$ cat src/rtl/aes_inv_key_sched_ctrl.sv
// Sequencer for the word-serial inverse AES-128 key expansion.
// Walks the datapath through steps 0..4*(NR+1)-1. Each group of four steps
// fills one half of a two-entry ping-pong round-key store. Completed round
// keys (round NR down to 0) are offered to the inverse-cipher round datapath
// over a valid/ack handshake. Expansion stalls at a group boundary while the
// target half is still held by the consumer.
module aes_inv_key_sched_ctrl #(
    parameter int NR     = 10,
    parameter int STEP_W = 6
) (
    input  logic              clk,
    input  logic              reset,
    input  logic              start,
    input  logic              abort,
    output logic              step_en,
    output logic [STEP_W-1:0] step_idx,
    output logic              rk_valid,
    output logic              rk_sel,
    output logic [3:0]        rk_round,
    input  logic              rk_ack,
    output logic              busy,
    output logic              done
);

    localparam int                TOTAL_STEPS = 4 * (NR + 1);
    localparam logic [STEP_W-1:0] LAST_STEP   = STEP_W'(TOTAL_STEPS - 1);
    localparam logic [3:0]        OUT_ALL     = 4'(NR + 1);
    localparam logic [3:0]        ROUND_TOP   = 4'(NR);

    typedef enum logic [1:0] {
        S_IDLE  = 2'd0,
        S_RUN   = 2'd1,
        S_DRAIN = 2'd2
    } state_t;

    state_t            state_q, state_d;
    logic [STEP_W-1:0] step_cnt_q, step_cnt_d;
    logic [1:0]        buf_full_q, buf_full_d;
    logic              head_q, head_d;
    logic [3:0]        out_cnt_q, out_cnt_d;

    // Decoded view of the current step.
    logic grp_buf;     // target half for the current group (g[0])
    logic grp_first;   // first step of a group: the only place a stall can occur
    logic grp_last;    // last step of a group: completes the round key
    logic stall;
    logic ack_fire;
    logic last_step;
    logic all_out;

    // Step issue and consumer-side outputs, all from registered state only.
    always_comb begin
        grp_buf   = step_cnt_q[2];
        grp_first = (step_cnt_q[1:0] == 2'b00);
        grp_last  = (step_cnt_q[1:0] == 2'b11);
        last_step = (step_cnt_q == LAST_STEP);
        stall     = grp_first && buf_full_q[grp_buf];

        step_en   = (state_q == S_RUN) && !stall;
        step_idx  = step_cnt_q;

        rk_valid  = buf_full_q[head_q];
        rk_sel    = head_q;
        rk_round  = ROUND_TOP - out_cnt_q;
        ack_fire  = rk_valid && rk_ack;

        all_out   = (out_cnt_q == OUT_ALL);
        busy      = (state_q != S_IDLE);
        // Round 0 was acked on the previous edge; pulse once, then go idle.
        done      = (state_q == S_DRAIN) && all_out;
    end

    // Next-state: step counting, buffer fill/free and the control FSM.
    always_comb begin
        state_d    = state_q;
        step_cnt_d = step_cnt_q;
        buf_full_d = buf_full_q;
        head_d     = head_q;
        out_cnt_d  = out_cnt_q;

        // The consumer frees the offered half regardless of expansion progress.
        if (ack_fire) begin
            buf_full_d[head_q] = 1'b0;
            head_d             = ~head_q;
            out_cnt_d          = out_cnt_q + 4'd1;
        end

        case (state_q)
            S_IDLE: begin
                step_cnt_d = '0;
                buf_full_d = 2'b00;
                head_d     = 1'b0;
                out_cnt_d  = 4'd0;
                if (start && !abort) begin
                    state_d = S_RUN;
                end
            end

            S_RUN: begin
                if (step_en) begin
                    // The half being filled is never the one being acked,
                    // so the set cannot collide with the clear above.
                    if (grp_last) begin
                        buf_full_d[grp_buf] = 1'b1;
                    end
                    if (last_step) begin
                        state_d = S_DRAIN;
                    end else begin
                        step_cnt_d = step_cnt_q + STEP_W'(1);
                    end
                end
            end

            S_DRAIN: begin
                if (all_out) begin
                    state_d    = S_IDLE;
                    step_cnt_d = '0;
                    buf_full_d = 2'b00;
                    head_d     = 1'b0;
                    out_cnt_d  = 4'd0;
                end
            end

            default: begin
                state_d = S_IDLE;
            end
        endcase

        // Cancel drops every pending key and returns to idle without done.
        if (abort && (state_q != S_IDLE)) begin
            state_d    = S_IDLE;
            step_cnt_d = '0;
            buf_full_d = 2'b00;
            head_d     = 1'b0;
            out_cnt_d  = 4'd0;
        end
    end

    // State register with asynchronous active-high clear.
    always_ff @(posedge clk or posedge reset) begin
        if (reset) begin
            state_q    <= S_IDLE;
            step_cnt_q <= '0;
            buf_full_q <= 2'b00;
            head_q     <= 1'b0;
            out_cnt_q  <= 4'd0;
        end else begin
            state_q    <= state_d;
            step_cnt_q <= step_cnt_d;
            buf_full_q <= buf_full_d;
            head_q     <= head_d;
            out_cnt_q  <= out_cnt_d;
        end
    end

endmodule
$ cat config.mk
export PLATFORM = asap7
export DESIGN_NAME = aes_inv_key_sched_ctrl
export DESIGN_NICKNAME = d
export VERILOG_FILES = /design/src/rtl/aes_inv_key_sched_ctrl.sv
export SDC_FILE = /design/constraint.sdc
export NUM_CORES = 1
export LEC_CHECK = 0
export ABC_AREA = 1
export ABC_CLOCK_PERIOD_IN_PS = 205
export BUFFER_PORTS_ARGS = -buffer_cell BUFx2_ASAP7_75t_R
export CORE_MARGIN = 0.5
export CORE_UTILIZATION = 57
export CORNER = BC
export DETAILED_ROUTE_END_ITERATION = 7
export PLACE_DENSITY = 0.81
export SYNTH_ARGS = -nofsm -noshare
export SYNTH_HDL_FRONTEND = slang
export SYNTH_SLANG_ARGS = --single-unit
$ cat constraint.sdc
# times in ps, capacitances in fF
create_clock -name clk -period 205 [get_ports clk]
set_clock_uncertainty 20 [all_clocks]
set_input_delay 20.5 -clock clk [delete_from_list [all_inputs] [get_ports clk]]
set_output_delay 20.5 -clock clk [all_outputs]
set_load 1 [all_outputs]
After elaboration in Yosys (flattened, before gate mapping)

Cells that the tools add are included.

Bits in registers: 15
Input port bits: 5
Output and inout port bits: 15
Logic and storage cells: 75

Add/sub/neg operators: 3
Magnitude comparators: 4
Equality and inequality tests: 10
Muxes and demuxes: 33
Bitwise logic cells: 4
Reductions and logical operators: 16

Operators with widths:

| cell                                                                     | count |
|---|---|
| 6-bit 2-to-1 mux                                                         | 4 |
| 2-bit 2-to-1 mux                                                         | 10 |
| 6-bit one-hot mux with 3 select lines                                    | 1 |
| 4-bit 2-to-1 mux                                                         | 3 |
| 3-bit by 2-bit inequality test with 1-bit output (second input constant) | 4 |
| 2-bit one-hot mux with 3 select lines                                    | 2 |
| 1-bit 2-to-1 mux                                                         | 9 |
| 1-bit logical AND                                                        | 8 |
| 4-bit one-hot mux with 2 select lines                                    | 1 |
| 4-bit AND reduction                                                      | 2 |
| 6-bit by 1-bit adder with 6-bit output (second input constant)           | 1 |
| 6-bit equality test (second input constant)                              | 1 |
| 4-bit by 1-bit adder with 4-bit output (second input constant)           | 1 |
| 2-bit equality test (second input constant)                              | 2 |
| 4-bit equality test (second input constant)                              | 1 |
| 2-bit zero test                                                          | 2 |
| 1-bit by 2-bit < comparator with 1-bit output (second input constant)    | 2 |
| 4-bit nonzero test                                                       | 1 |
| 4-bit subtractor (first input constant)                                  | 1 |
| 3-bit inequality test (second input constant)                            | 1 |
| 2-bit bitwise AND                                                        | 1 |
| 1-bit demux with 1-bit select                                            | 2 |
| 2-bit by 1-bit equality test with 1-bit output (second input constant)   | 1 |
| 1-bit >= comparator (second input constant)                              | 2 |
| 6 further kinds                                                          | 7 |

Logic depth before layout (Yosys ltp)

Word-level depth: 12
Mapped depth: 8
Gate-level depth less buffers: 8

Worst setup path before layout

OpenSTA, ideal clock, no wires.

Path type: register to register
Start point: register state_q[0]
End point: register step_cnt_q[4] (netlist: step_idx[4])
Setup time: 15.0 ps
Arrival time: 157.5 ps
Required time: 170.0 ps
Path slack: 12.5 ps
Stages on the path, launching flop included: 9
Path buffers: 0
Clock period less this slack: 192.5 ps
Cells stage by stage: DFFASRHQNx1 -> INVx2 -> NAND2x1 -> NOR2x2 -> INVx2 -> AO21x1 -> NOR2x1 -> NOR2x1 -> NOR2x1

Longest elaborated chain between the ends: 4
Elaborated cells between the ends (all ways): 13
Those cells by class: 5 x eq/ne; 2 x mux; 6 x reduce/logical

RTL lines:

| item                                                                                             | RTL line    | RTL |
|---|---|---|
| from (decl)                                                                                      | 36          | `state_t state_q, state_d;` |
| from (signal assigned)                                                                           | 148         | `state_q <= state_d;` |
| 2-bit by 1-bit equality test with 1-bit output or 2-bit nonzero test (tied branches)             | 59, 88, 130 |  |
| 1-bit logical AND, on equally long branches                                                      | 59, 130     |  |
| 3-bit by 2-bit inequality test with 1-bit output (no line) or 4-bit nonzero test (tied branches) | -           |  |
| 4-bit AND reduction (no line)                                                                    | -           |  |
| to (signal assigned)                                                                             | 149         | `step_cnt_q <= step_cnt_d;` |
| to (decl)                                                                                        | 37          | `logic [STEP_W-1:0] step_cnt_q, step_cnt_d;` |

Parallel ways exist; a longest one is shown, timed or not.
A chain may end at the register's enable or synchronous reset.

Final worst setup path

Start point: register state_q[1]
End point: output port step_en

Longest elaborated chain between the ends: 2

RTL lines:

| item                                           | RTL line | RTL |
|---|---|---|
| 2-bit by 1-bit equality test with 1-bit output | 59       | `step_en = (state_q == S_RUN) && !stall;` |
| 1-bit logical AND                              | 59       |  |
| to (decl)                                      | 15       | `output logic step_en,` |

Every way passes these cells.

==> flow_summary.rst <==
.. list-table::
   :header-rows: 1

   * - Metric
     - Value
   * - Outcome
     - complete, no violations
   * - Start point of the worst hold path
     - rk_ack
   * - Via count of the first global-routing pass
     - 1254
   * - Post-route worst hold slack
     - 2.974 ps
   * - Number of instances in the synthesized netlist
     - 134
   * - I/O pins
     - 20
   * - Worst path arrival time
     - 158 ps
   * - Setup repair after global routing missed its margin
     - true
   * - TritonCTS sink count
     - 15
   * - Antenna cells
     - 0
   * - Net switching component of the power
     - 257.0 uW
   * - Mapped cell area
     - 16.87 um2
   * - Drt wl/cell
     - 1.233 um
   * - Launch point of the worst reg-to-reg path
     - state_q[1]
   * - Skew-Pair Late Insertion Delay
     - 32 ps
   * - Number of core rows
     - 20
   * - Storage cell area
     - 5.686 um2
   * - Final #Nets
     - 189
   * - Share of cells above drive strength 1
     - 35.52%
   * - Count of cell types in the netlist
     - 28
   * - Critical-path cell list
     - NAND2x1 > NOR2x1 > BUFx2
   * - Maximum number of pins on one net before global-route repair
     - 16
   * - Multi-input gate area
     - 9.652 um2
   * - Classification of the worst-slack hold path
     - primary input to register
   * - Number of endpoints failing setup at the final stage
     - 0
   * - Critical path peak fanout
     - 4
   * - Slowest cell on the critical path
     - DFFASRHQNx1
   * - CTS clk-pin slew, worst paths
     - 20 ps
   * - Post-synthesis average cell area
     - 0.1259 um2
   * - Routed vias
     - 1220
   * - Root cell of the clock tree
     - BUFx2
   * - Sequential share of the synthesized area
     - 33.71%
   * - Vias per Instance
     - 5.471
   * - CTS buffer count
     - 3
   * - Die footprint
     - 41.47 um2
   * - Clock tree from TritonCTS
     - done
   * - FF+latch count, synth
     - 15
   * - Fraction of power spent switching nets
     - 50.56%
   * - Combinational fraction of design power
     - 61.4%
   * - Die outline height
     - 6.440 um
   * - Post-placement setup slack
     - 10.48 ps
   * - Area added between synthesis and finish
     - 27.14%
   * - Half-perimeter wire length after placement
     - 219.9 um
   * - Weighted congestion reported at the end of routability-driven placement
     - 0.5058
   * - Wire length of the first global-routing pass
     - 509 um
   * - Maximum VDD drop
     - 0.01551 V
   * - Max-cap violations
     - 0
   * - DRC violation count after routing
     - 0
   * - Leakage power figure
     - 12.01 nW
   * - Die Width
     - 6.440 um
   * - Filler Cell Count
     - 159
   * - Relative contribution of the clock network to total power
     - 12.2%
   * - Internal
     - 251.3 uW
   * - Final max-slew violation count
     - 0
   * - Initial core utilization
     - 57.85%
   * - Number of search-and-repair iterations in the first detailed-routing pass
     - 2
   * - Largest delay contributor family on the critical path
     - flip-flops
   * - Endpoint class of the critical path
     - output pin
   * - Number of failing hold endpoints at the final stage
     - 0
   * - Core Footprint
     - 29.16 um2
   * - Overall global routing resource usage
     - 9.499%
   * - Clock buffer depth
     - 2
   * - Largest incremental delay on the critical path
     - 60 ps
   * - Initial detailed-routing violation count
     - 11
   * - Setup slack of the critical path after layout
     - 6.162 ps
   * - Headroom to the max-slew limit
     - 70.13%
   * - Number of buffers inserted by port buffering
     - 19
   * - Final critical-path required period
     - 198.8 ps
   * - Start point of the critical path
     - state_q[1]
   * - Pwr dens
     - 23700 nW/um2
   * - Detail Route Antenna Nets
     - 0
   * - Pwr Total
     - 508.3 uW
   * - Maximum operating frequency
     - 5029 MHz
   * - Bufs and invs on worst path
     - 1
   * - Transition time of the tightest slew-check pin
     - 95.58 ps
   * - Routed wire length
     - 275 um
   * - CP required
     - 165 ps
   * - H-Tree Depth
     - 1
   * - Aggregate global routing overflow
     - 0
   * - Fraction of the cycle the final worst path needs
     - 96.99%
   * - Nature of the critical path startpoint
     - register
   * - Part of the total power dissipated in sequential elements
     - 26.4%
   * - Syn. warnings
     - 1
   * - Worst Path Class, Setup
     - register to output pin
[metrics by stage]
step	util, %	cells	setup TNS (ps)	instance area (um2)
4_1_cts	72.35	221	0	21.10
5_1_grt	73.55	223	-0.3834	21.45
6_report	73.55	223	0	21.45
3_3_place_gp	69.75	211	0	20.34
2_1_floorplan	-	148	0	17.48
3_5_place_dp	69.75	211	0	20.34
[synth_stat cells, drive strengths merged]
cell type  number  area share (%)
DFFASRHQN      15              34
AO21            3             1.6
NAND2          18              10
AND2            3             1.6
OA21            5             3.0
NOR2           24              13
OAI21           8             5.5
XOR2            3             2.9
AND3            5             2.6
AOI211          1             1.0
NAND3           2             2.7
OR2             1            0.52
INV            25             7.3
AOI21          13             9.0
AO22            1            0.78
XNOR2           1            0.95
AND4            2             1.2
TIEHI           1            0.26
BUF             3             1.8
[per-layer routing]
| layer | global-route usage (%) | up-vias | wire, um |
|---|---|---|---|
| M1 | - | 498 | - |
| M2 | 22.21 | 657 | 107 |
| M3 | 19.22 | 47 | 144 |
| M4 | 1.925 | 18 | 14 |
| M5 | 3.434 | 0 | 9 |
| M6 | 0 | 0 | 0 |
| M7 | 0 | - | 0 |
[cell type report]
| type | instances | share of cell area (%) |
|---|---|---|
| flip-flops and latches | 15 | 26.51 |
| clock buffers | 4 | 1.360 |
| tie cells | 15 | 3.059 |
| multi-input cells | 90 | 45.00 |
| inverters | 25 | 5.778 |
| repair buffers | 34 | 12.85 |
| well taps | 40 | 5.438 |
[registers in the layout (all words and copies together) (netlist names)]
register	cells
buf_full_q	2
out_cnt_q	4
rk_sel	1
state_q	2
step_idx	6
[logic make-up after synthesis]
group	share of synthesized area (%)
other cells	0.2593
flops	33.71
buf+inv	9.162
xor+xnor	3.803
simple gates	32.07
compound gates	21.00
[power by group through the flow]
| stage | Sequential, mW | Combinational [mW] | Clock [mW] |
|---|---|---|---|
| after floorplan | 0.146 | 0.234 | 0 |
| after global placement | 0.137 | 0.294 | 0 |
| after detailed placement | 0.138 | 0.298 | 0 |
| after CTS | 0.136 | 0.300 | 0.0630 |
| after global routing | 0.136 | 0.328 | 0.0656 |
| final | 0.134 | 0.312 | 0.0620 |
[path summary, 6_finish.rpt]
check	to	slack (ps)	cells past startpoint
max	step_en	6	3
min	out_cnt_q[0]	3	4
max reg2reg	step_idx[5]	7	7
min reg2reg	out_cnt_q[3]	37	2
max in group asynchronous	step_idx[1]	136	4
min in group asynchronous	out_cnt_q[2]	10	4
[cell usage in the layout (no fill, tap or decap), types with 3 or more instances in the layout]
master,count
TIEHIx1,15
BUFx2,27
BUFx3,9
AND3x1,5
INVx2,4
NOR2x2,3
NAND2x1,15
NAND2x2,3
INVx1,19
OAI21x1,8
OA21x2,5
DFFASRHQNx1,15
XOR2x2,3
AOI21x1,13
AND2x2,3
NOR2x1,21
[worst min-delay path: stages]
cell,delay [ps]
BUFx2,10
BUFx2,13
AO21x1,13
AND3x1,12
[repair_timing]
| item | CTS | global route |
|---|---|---|
| endpoints found under the hold margin | 18 | 0 |
| pin swaps | 0 | 1 |
| gates resized for setup | 0 | 3 |
| setup endpoints to repair | 1 | 2 |
| hold buffers | 4 | 0 |
| setup buffers | 2 | 2 |
Note: power is estimated with default switching activity, not from simulation.
